==> src/rtl/sum_threshold_unit.sv <==
// sum_threshold_unit: gathers one psum per PE slot, integrates into the neuron membrane, fires and emits a spike packet.
module sum_threshold_unit #(
  parameter int WIDTH = 35,
  parameter logic [3:0] ST_ADDR = 4'b0011,
  parameter logic [3:0] DEST_ADDR = 4'b1111,
  parameter logic [3:0] PE_BASE = 4'b0111,
  parameter int NUM_PE = 5,
  parameter int NUM_NEURON = 28,
  parameter int NUM_TSTEP = 2,
  parameter int THRESH = 64,
  parameter int MEM_W = 12
) (
  input  logic             clk,
  input  logic             rst,
  input  logic             in_valid,
  output logic             in_ready,
  input  logic [WIDTH-1:0] in_data,
  output logic             out_valid,
  input  logic             out_ready,
  output logic [WIDTH-1:0] out_data,
  output logic             err_pkt,
  output logic             done
);
  localparam int IW = NUM_NEURON > 1 ? $clog2(NUM_NEURON) : 1;
  localparam int TW = NUM_TSTEP > 1 ? $clog2(NUM_TSTEP) : 1;
  localparam logic [1:0] COLLECT = 2'd0;
  localparam logic [1:0] UPDATE = 2'd1;
  localparam logic [1:0] SEND = 2'd2;
  logic [1:0] state;
  logic [NUM_PE-1:0] got, slot_mask;
  logic [10:0] sum;
  logic [IW-1:0] idx;
  logic [TW-1:0] tstep;
  logic [MEM_W-1:0] mem [NUM_NEURON];
  logic [3:0] slot;
  logic slot_ok, accept, good, spike, last_idx, last_ts;
  logic [MEM_W:0] p_raw;
  logic [MEM_W-1:0] p, p_next;
  logic unused_bits;
  assign unused_bits = ^in_data[26:8];
  // Out-of-range slots shift the single set bit off the top, so the mask is zero for bad sources.
  assign slot = in_data[34:31] - PE_BASE;
  assign slot_mask = NUM_PE'(1) << slot;
  assign slot_ok = |slot_mask;
  assign in_ready = !rst && state == COLLECT && !(|(got & slot_mask));
  assign accept = in_valid && in_ready;
  assign good = slot_ok && in_data[30:27] == ST_ADDR;
  assign p_raw = (MEM_W+1)'(mem[idx]) + (MEM_W+1)'(sum);
  assign p = p_raw[MEM_W] ? '1 : p_raw[MEM_W-1:0];
  assign spike = p >= MEM_W'(THRESH);
  assign p_next = spike ? p - MEM_W'(THRESH) : p;
  assign last_idx = idx == IW'(NUM_NEURON - 1);
  assign last_ts = tstep == TW'(NUM_TSTEP - 1);
  always_ff @(posedge clk or posedge rst) begin
    if (rst) begin
      state <= COLLECT;
      got <= '0;
      sum <= '0;
      idx <= '0;
      tstep <= '0;
      out_valid <= 1'b0;
      out_data <= '0;
      err_pkt <= 1'b0;
      done <= 1'b0;
      for (int i = 0; i < NUM_NEURON; i++) mem[i] <= '0;
    end else begin
      err_pkt <= accept && !good;
      done <= 1'b0;
      if (state == COLLECT) begin
        if (accept && good) begin
          sum <= sum + 11'(in_data[7:0]);
          got <= got | slot_mask;
          if ((got | slot_mask) == '1) state <= UPDATE;
        end
      end else if (state == UPDATE) begin
        mem[idx] <= p_next;
        out_data <= {ST_ADDR, DEST_ADDR, 3'b010, 8'(tstep), 10'(idx), 5'd0, spike};
        sum <= '0;
        got <= '0;
        state <= SEND;
      end else if (!out_valid) begin
        out_valid <= 1'b1;
      end else if (out_ready) begin
        out_valid <= 1'b0;
        state <= COLLECT;
        idx <= last_idx ? '0 : idx + 1'b1;
        if (last_idx) tstep <= last_ts ? '0 : tstep + 1'b1;
        if (last_idx && last_ts) begin
          done <= 1'b1;
          for (int i = 0; i < NUM_NEURON; i++) mem[i] <= '0;
        end
      end
    end
  end
endmodule

==> config.mk <==
export PLATFORM = ihp-sg13g2
export DESIGN_NAME = sum_threshold_unit
export DESIGN_NICKNAME = d
export VERILOG_FILES = /design/src/rtl/sum_threshold_unit.sv
export SDC_FILE = /design/constraint.sdc
export NUM_CORES = 1
export LEC_CHECK = 0
export BUFFER_PORTS_ARGS = -buffer_cell sg13g2_buf_2
export CAP_MARGIN = 40
export CORE_MARGIN = 30
export CORE_UTILIZATION = 60
export CTS_CLUSTER_DIAMETER = 200
export DETAILED_ROUTE_END_ITERATION = 8
export GPL_TIMING_DRIVEN = 0
export PLACE_DENSITY = 0.79
export RECOVER_POWER = 25
export SYNTH_ARGS = -nofsm -noshare
export SYNTH_HDL_FRONTEND = slang
export SYNTH_SLANG_ARGS = --single-unit
==> constraint.sdc <==
create_clock -name clk -period 8.9 [get_ports clk]
set_clock_uncertainty 0.05 [all_clocks]
set_input_delay 0 -clock clk [delete_from_list [all_inputs] [get_ports clk]]
set_output_delay 0 -clock clk [all_outputs]
set_load 0.05 [all_outputs]
==> results.cfg, run 1 <==
[run_status]
outcome = complete, no violations

[finish]
seq_area_sq_um = 18200
fin_util_pct = 69.0
multi_input_area_sq_um = 14500
fillCellCount = 2604
nNetsFinal = 2410
area_growth_pct = 13.7
num_antenna_cells = 0
final_cells = 2371
layout_common_cells = buf_1, nand3_1, o21ai_1, dfrbpq_1, mux2_1
drive_gt1_share_pct = 8.52
final_common_cell = buf_1

[hold_path]
hold_path.class = in -> reg

[setup_path]
startpoint_type = register
crit_top_cell = buf_1
crit_chain = buf_16 -> buf_8 -> buf_1 -> buf_8 -> buf_1 -> buf_4 -> buf_1 -> buf_2 -> buf_1 -> buf_1 -> buf_1 -> mux4_1 -> mux4_1 -> nand2_1 -> and2_1 -> buf_1 -> nand3_1 -> nor3_2 -> or2_1 -> buf_4 -> buf_1 -> buf_8 -> buf_1 -> o21ai_1
max_stage_delay_ps = 460
cp-endpoint = mem[175]$_DFFE_PP0P_
reg2reg_depth = 24
cp_max_fo = 8
r2r-end = mem[175]$_DFFE_PP0P_
rrSetupSlack_ps = 2880
cp-end-kind = register
crit_arrival_ps = 6160
reg2reg_from = idx[0]$_DFFE_PP0P_
cp.required_ps = 9040
crit_start = idx[0]$_DFFE_PP0P_
crit_type = reg -> reg
cpMaxStageDelayCell = buf_1

[sta]
setup_violations = 0
slew_headroom_pct = 75.1
hold_viol = 0
tightest_slew_ps = 625
fin_ws_ps = 2880
fmax_ghz = 0.166
timing.hold.ws_ps = 189
grt_setup_unrepaired = false
fanout_violations = 0
drv_slew = 0
timing.final.crit_share_pct = 67.7
min_period_ps = 6020
fin_setup_tns_ps = 0

[floorplan]
core_area_sq_um = 59100
dieHeight_um = 305
fp-row-count = 64
die_area_sq_um = 92800
initial_core_util_pct = 60.7
io_pins = 78
tap_cells = 0
die_w_um = 305

[cts]
tritoncts = done
htreeDepth = 3
clock_path_buffers = 3
post_cts.resized_instances = 0
cts_root_buffer = buf_8
cts_buffers = 56
worstSkewPairLatency_ps = 330
cts_num_sinks = 371
clk_pin_slew_ps = 30

[logic_synthesis]
netlist_area_sq_um = 35900
synth.avg_cell_area_sq_um = 17.9
synth-seq-area-share_pct = 50.6
synth_warnings = 1
yosysUniqueCellTypes = 40
synth_cells = 2002
synth-seq-cells = 371

[drt]
dr.pass1.iters = 5
vias_per_cell = 7.86
dr_total_vias = 18600
antenna_left = 0
drc = 0
wl_per_cell_um = 42.1
wl_um = 99800
drt-initial-drc-count = 1787

[flow_run]
max_cap_violations = 0

[placed_design]
io_buffers = 35
place_congestion = 0.620
dp_cells = 2295
place_ws_ps = 3010
dpl.hpwl_um = 77200

[global_route]
grt_pass1_wl_um = 143000
antenna_found_initial = 0
grt_usage_pct = 13.6
grt_max_degree = 9
grt_pass1_vias = 17500
gr-total-overflow = 0

[power]
pwr_density_cell_nw_per_um2 = 98.6
max-vdd-ir-drop_mv = 2.31
power.leakage_nw = 1510
## metrics by stage
stage	power, W	instance area, sq um
after floorplan	0.00252	36000
after global placement	0.00266	36400
after detailed placement	0.00266	38100
after CTS	0.00400	40800
after global routing	0.00409	40800
final	0.00402	40800
## worst min path at each step
stage                      from                  to  slack, ps  depth (start not counted)
floorplan              in_valid   err_pkt$_DFF_PP0_         50                          2
global placement       in_valid   err_pkt$_DFF_PP0_        130                          3
detailed placement     in_valid   err_pkt$_DFF_PP0_        140                          3
CTS                 in_data[29]  sum[3]$_DFFE_PP0P_        160                          8
global route        in_data[29]  sum[3]$_DFFE_PP0P_        210                          8
finish              in_data[29]  sum[3]$_DFFE_PP0P_        190                          8
## cells by family (layout without fill, tap and decap cells)
kind of cell | Yosys count | in the layout | share of synthesized area (%)
compound gates | 462 | 462 | 12.2
xor+xnor | 26 | 26 | 1.05
buf+inv | 321 | 670 | 9.04
flops | 371 | 371 | 50.6
mux | 146 | 146 | 9.71
other cells | 1 | 21 | 0.0202
simple gates | 675 | 675 | 17.4
## area by class of cell
| cell class | count | area share [%] |
|---|---|---|
| multi-input combinational | 1309 | 35.5 |
| sequential | 371 | 44.5 |
| timing repair buffer | 291 | 5.69 |
| buffer | 288 | 7.51 |
| inverter | 33 | 0.445 |
| clock buffer | 58 | 5.97 |
| tie | 21 | 0.374 |
## metal layers
layer / vias up / part of all wire (%) / GRT usage, % / wire length [um]
Metal5: - / 2.0 / 0.665 / 2000
Metal4: 123 / 14 / 3.50 / 13500
Metal3: 1382 / 41 / 20.0 / 40900
Metal2: 8913 / 44 / 31.8 / 43400
Metal1: 8213 / - / - / -
## synth_stat cells (all sizes together)
library cell	n	area [sq um]
a21oi	36	337
o21ai	378	3430
or3	9	114
mux4	42	1600
xor2	4	58.1
nand3b	5	63.5
nand2b	14	127
and2	24	218
and3	9	114
nand3	403	3660
nand2	64	472
or4	3	43.5
inv	33	181
a21o	13	165
a22oi	20	217
a221oi	15	218
dfrbpq	371	18200
nor2b	19	198
mux2	104	1890
nor2	62	468
nor4	19	283
or2	6	54.4
nand4	18	196
nor3	16	174
buf	288	3060
and4	4	58.1
xnor2	22	319
tielo	1	7.26
## critical path, delay by kind of cell, from the launching register on
family / cells / cell delay [ps]
buffers and inverters: 16 / 4280
AND/OR/NAND/NOR: 5 / 590
multiplexers: 2 / 570
flip-flops: 1 / 220
AO/OA/AOI/OAI: 1 / 140
## report_power, final
part	switching, W	internal (W)	total, W
logic	0.000316	0.000297	0.000614
registers	0.00000430	0.00204	0.00205
clock network	0.000492	0.000870	0.00136
total	0.000812	0.00321	0.00402
## what timing repair did
action | 4_1_cts | 5_1_grt
setup buffers | 0 | 0
endpoints found under the hold margin | 18 | 0
hold buffers | 18 | 0
## sequential cells by signal, summed over array words and instances (netlist names)
register,count
done,1
err_pkt,1
got,5
idx,5
last_ts,1
mem,336
out_data,8
out_valid,1
state,2
sum,11
(Power assumes the default switching activity.)
==> inputs of run 2 (changes only) <==
Settings changed: ABC_AREA set to 1.
Clock period 8.9 ns to 6.05 ns, I/O delays scaled along.
==> run 2 against run 1 <==
Effect of this change: sequential power increased by 150%; synthesized cell count increased by 18%; fmax increased by 7.4%; routed wire length decreased by 12%; first-iteration DRC count decreased by 19%; global-route usage decreased by 1.5 points; register-to-register slack got worse by 2400 ps; non-clock buffer count decreased by 130; combinational power increased to 8.6 times the previous value; cell count increased by 14%; sequential share of layout area increased by 0.99 points; core utilization decreased by 0.82 points; largest cell class unchanged.
==> results.cfg, run 2 <==
[run_status]
outcome = complete, no violations

[logic_synthesis]
synthTopCellsByCount = nand2_1, dfrbpq_1, inv_1
synth_comb_area_leader = simple AND/OR/NAND/NOR gates
synth.avg_cell_area_sq_um = 14.9
synth_top_area_share_pct = 51.5
synth_warnings = 1
ys.flop_type = dfrbpq_1
synthTopCellsByArea = dfrbpq_1, nand2_1, o21ai_1
synthSimpleGateAreaFrac_pct = 23.4
muxShareOfSynthArea_pct = 0.0514
yosysMostFrequentCell = nand2_1
synth_compound_area_share_pct = 12.4
synth-seq-cells = 371
yosysTopAreaCell = dfrbpq_1
synth_cells = 2364
synth-xor-area-share_pct = 0.617
yosysUniqueCellTypes = 35
synth-seq-area-share_pct = 51.5
netlist_area_sq_um = 35300

[sta]
fmax_ghz = 0.178
tightest_slew_ps = 448
hold_viol = 0
fanout_violations = 0
slew_headroom_pct = 82.1
grt_setup_unrepaired = false
fin_setup_tns_ps = 0
timing.hold.ws_ps = 140
min_period_ps = 5610
timing.final.crit_share_pct = 92.7
setup_violations = 0
drv_slew = 0

[placed_design]
dp_cells = 2616
place_congestion = 0.500
dpl.hpwl_um = 70100
io_buffers = 37

[drt]
drc = 0
dr.pass1.iters = 7
wl_um = 87900
wl_per_cell_um = 32.6
vias_per_cell = 6.68
antenna_left = 0
dr_total_vias = 18000
drt-initial-drc-count = 1456

[setup_path]
crit_top_cell = buf_1
cpMaxStageDelayCell = buf_1
startpoint_type = register
max_stage_delay_ps = 330
crit_buf_inv = 22
crit_type = reg -> reg
critPathTopFamily = buffers and inverters
crit_arrival_ps = 5760
cp.required_ps = 6200
cp-end-kind = register
cp_max_fo = 8

[flow_run]
max_cap_violations = 0

[finish]
drive_gt1_share_pct = 9.24
largestRegisters = mem x336, sum x11, out_data x8
seq_area_sq_um = 18200
multi_input_area_sq_um = 12900
nNetsFinal = 2733
layout_common_cells = nand2_1, dfrbpq_1, buf_1, inv_1, o21ai_1
final_common_cell = nand2_1
num_antenna_cells = 0
area_growth_pct = 13.1
largest_reg_flops = 336
largest-register = mem
fillCellCount = 2769
final_cells = 2694

[hold_path]
hold_path.class = in -> reg

[floorplan]
core_area_sq_um = 58500
initial_core_util_pct = 60.3
die_w_um = 302
die_area_sq_um = 91500
fp-row-count = 64
io_pins = 78
dieHeight_um = 302
tap_cells = 0

[global_route]
grt_pass1_wl_um = 129000
grt_usage_pct = 12.1
grt_max_degree = 11
grt_pass1_vias = 17700
antenna_found_initial = 0
gr-total-overflow = 0

[cts]
cts_setup_buffers = 0
htreeDepth = 3
clock_path_buffers = 3
cts_hold_buffers = 18
cts_buffers = 56
tritoncts = done
cts_root_buffer = buf_8
post_cts.resized_instances = 0
worstSkewPairLatency_ps = 320
clk_pin_slew_ps = 30
cts_num_sinks = 371

[power]
max-vdd-ir-drop_mv = 6.37
power.leakage_nw = 1440
pwr_density_cell_nw_per_um2 = 311
-- run 2: cell count changes in the layout (fill, tap and decap cells not counted), sizes merged, moves of 122 or more --
cell / delta
o21ai: -159
nand3: -232
inv: +255
buf: -130
a22oi: +122
nand2: +555
-- run 2: cell families (layout without fill, tap and decap cells) --
| logic type | after synthesis | count (layout) |
|---|---|---|
| AND/OR/NAND/NOR | 1039 | 1039 |
| other | 1 | 21 |
| flip-flops | 371 | 371 |
| buffers and inverters | 485 | 795 |
| XOR/XNOR | 15 | 15 |
| AO/OA/AOI/OAI | 452 | 452 |
| multiplexers | 1 | 1 |
-- run 2: final cells by class --
type	instances	area share [%]
buffer	197	6.49
timing repair buffer	252	5.15
inverter	288	4.09
multi-input combinational	1507	32.3
clock buffer	58	6.10
tie	21	0.382
sequential	371	45.5
-- run 2: worst reg2reg max path, delay by kind of cell (launching register included) --
| family | cells | stage delay, ps |
|---|---|---|
| flops | 1 | 210 |
| simple gates | 11 | 930 |
| compound gates | 2 | 300 |
| buf+inv | 22 | 4000 |
-- run 2: worst paths after layout --
check	start	end	slack, ps	depth (start not counted)
min in group asynchronous	rst	mem[241]$_DFFE_PP0P_	340	4
hold / removal	in_data[28]	got[0]$_DFFE_PP0P_	140	6
setup reg to reg	idx[1]$_DFFE_PP0P_	mem[69]$_DFFE_PP0P_	440	35
hold reg to reg	mem[311]$_DFFE_PP0P_	mem[311]$_DFFE_PP0P_	240	2
setup / recovery	idx[1]$_DFFE_PP0P_	mem[69]$_DFFE_PP0P_	440	35
max in group asynchronous	rst	mem[106]$_DFFE_PP0P_	4890	6
-- run 2: per-stage QoR --
stage                     area, sq um  utilization [%]  power (W)  setup WS (ps)
after global placement          35800             61.1    0.00970            127
final                           39900             68.2     0.0124            439
after CTS                       39900             68.2     0.0123            519
after global routing            39900             68.2     0.0129            154
after detailed placement        37200             63.5     0.0103            611
after floorplan                 35400                -    0.00850           1140
-- run 2: where the power goes --
group | internal [W] | total [W] | switching [W]
logic | 0.00204 | 0.00531 | 0.00327
registers | 0.00473 | 0.00510 | 0.000365
clock network | 0.00128 | 0.00199 | 0.000712
-- run 2: routing by layer --
metal	global-route usage (%)	part of all wire (%)	wire, um
Metal2	29.1	47	40900
Metal3	18.7	43	37600
Metal4	1.72	10	9090
Metal5	0	0.25	222
==> inputs of run 3 (changes only) <==
Settings changed: BUFFER_PORTS_ARGS -buffer_cell sg13g2_buf_2 to -buffer_cell sg13g2_buf_1, CAP_MARGIN 40 to 20.
==> run 3 against run 2 <==
Effect of this change: non-clock buffer count fell by 2; sequential share of layout area rose by 0.10 points; flip-flop and latch count did not move; critical path depth did not move; hold slack got worse by 100 ps; core utilization fell by 0.15 points; worst setup slack got worse by 7.8 ps; clock power barely moved; critical path type unchanged; critical endpoint is now mem[249]$_DFFE_PP0P_; largest cell class unchanged; largest power group unchanged.
==> results.cfg, run 3 (synthesis gave the netlist of run 2 again) <==
[sta]
fanout_violations = 0
fmax_ghz = 0.178
timing.final.crit_share_pct = 92.9
slew_headroom_pct = 80.4
drv_slew = 0
setup_violations = 0
fin_setup_tns_ps = 0
hold_viol = 0
min_period_ps = 5620
fin_ws_ps = 431
grt_setup_unrepaired = false
tightest_slew_ps = 492

[placed_design]
dp_cells = 2617
io_buffers = 37
place_ws_ps = 606
dpl.hpwl_um = 69700
place_congestion = 0.499

[cts]
cts_buffers = 56
clock_path_buffers = 3
cts_root_buffer = buf_8
worstSkewPairLatency_ps = 330
post_cts.resized_instances = 0
cts_num_sinks = 371
tritoncts = done
clk_pin_slew_ps = 30
htreeDepth = 3

[finish]
largest_reg_flops = 336
fin_util_pct = 68.1
final_cells = 2692
nNetsFinal = 2731
largest-register = mem
drive_gt1_share_pct = 7.91
area_growth_pct = 12.9
num_antenna_cells = 0
final_common_cell = nand2_1
largestRegisters = mem x336, sum x11, out_data x8
layout_common_cells = nand2_1, dfrbpq_1, buf_1, inv_1, o21ai_1

[global_route]
gr-total-overflow = 0
grt_pass1_wl_um = 128000
grt_max_degree = 9
grt_pass1_vias = 17700
antenna_found_initial = 0
grt_usage_pct = 12.0

[floorplan]
core_area_sq_um = 58500
die_area_sq_um = 91500
tap_cells = 0
io_pins = 78
fp-row-count = 64
die_w_um = 302
initial_core_util_pct = 60.3
dieHeight_um = 302

[setup_path]
cpMaxStageDelayCell = buf_1
crit_buf_inv = 22
cp.required_ps = 6200
crit_arrival_ps = 5770
max_stage_delay_ps = 340
cp_max_fo = 8
crit_type = reg -> reg
crit_top_cell = buf_1
startpoint_type = register
rrSetupSlack_ps = 430
cp-end-kind = register
critPathTopFamily = buffers and inverters

[drt]
wl_per_cell_um = 32.3
wl_metal4_um = 8130
drt-initial-drc-count = 1376
antenna_left = 0
dr.pass1.iters = 5
vias_per_cell = 6.67
wl_um = 86900
top_layer = Metal5
drc = 0
metal3WireLength_um = 37600
dr_total_vias = 18000
wl_metal2_um = 40700

[flow_run]
max_cap_violations = 0

[power]
seqPwrFrac_pct = 41.1
p_sw_w = 0.00434
pwr_density_cell_nw_per_um2 = 311
pwr-share-clk_pct = 16.1
swShare_pct = 35.0
p_int_w = 0.00805
max-vdd-ir-drop_mv = 11.3
power_w = 0.0124
power.leakage_nw = 1440
comb_power_share_pct = 42.7

[hold_path]
hold_path.class = in -> reg

[run_status]
outcome = complete, no violations
## run 3: worst reg2reg max path, delay by kind of cell, from the launching register on
kind,cells,stage delay [ps]
buffers and inverters,22,4020
flip-flops,1,210
AO/OA/AOI/OAI,2,290
AND/OR/NAND/NOR,11,940
## run 3: power groups by stage
| stage | clock network (W) | registers (W) | logic (W) |
|---|---|---|---|
| after global placement | 0 | 0.00512 | 0.00458 |
| after floorplan | 0 | 0.00507 | 0.00343 |
| after global routing | 0.00206 | 0.00515 | 0.00566 |
| after CTS | 0.00199 | 0.00508 | 0.00519 |
| after detailed placement | 0 | 0.00510 | 0.00514 |
| final | 0.00200 | 0.00510 | 0.00529 |
## run 3: repair_timing
action | in CTS | in global routing
hold buffers | 17 | 0
setup buffers | 0 | 0
endpoints found under the hold margin | 18 | 0
## run 3: final timing paths
path                                         start                       to  cells past startpoint
max                             idx[1]$_DFFE_PP0P_     mem[249]$_DFFE_PP0P_                     35
min                                     in_data[4]       sum[5]$_DFFE_PP0P_                      6
max reg2reg                     idx[1]$_DFFE_PP0P_     mem[249]$_DFFE_PP0P_                     35
min reg2reg                out_data[7]$_DFFE_PP0P_  out_data[7]$_DFFE_PP0P_                      2
max in group asynchronous                      rst      mem[47]$_DFFE_PP0P_                      6
min in group asynchronous                      rst     mem[241]$_DFFE_PP0P_                      4
## run 3: cell type report
class,instances,area [sq um]
fillers,2794,18700
inverters,288,1630
tie cells,21,152
repair buffers,250,1970
clock buffers,58,2430
flip-flops and latches,371,18200
plain buffers,197,2590
multi-input cells,1507,12900
## run 3: stage by stage
step,hold slack [ps],area (sq um)
4_1_cts,10.2,39800
5_1_grt,28.0,39800
3_5_place_dp,139,37100
3_3_place_gp,130,35700
2_1_floorplan,53.2,35400
6_report,38.4,39800
## run 3: per-layer routing
metal / vias to the layer above / GRT usage (%)
Metal5: - / 0.126
Metal4: 35 / 1.53
Metal2: 8525 / 28.8
Metal1: 8530 / -
Metal3: 865 / 18.7
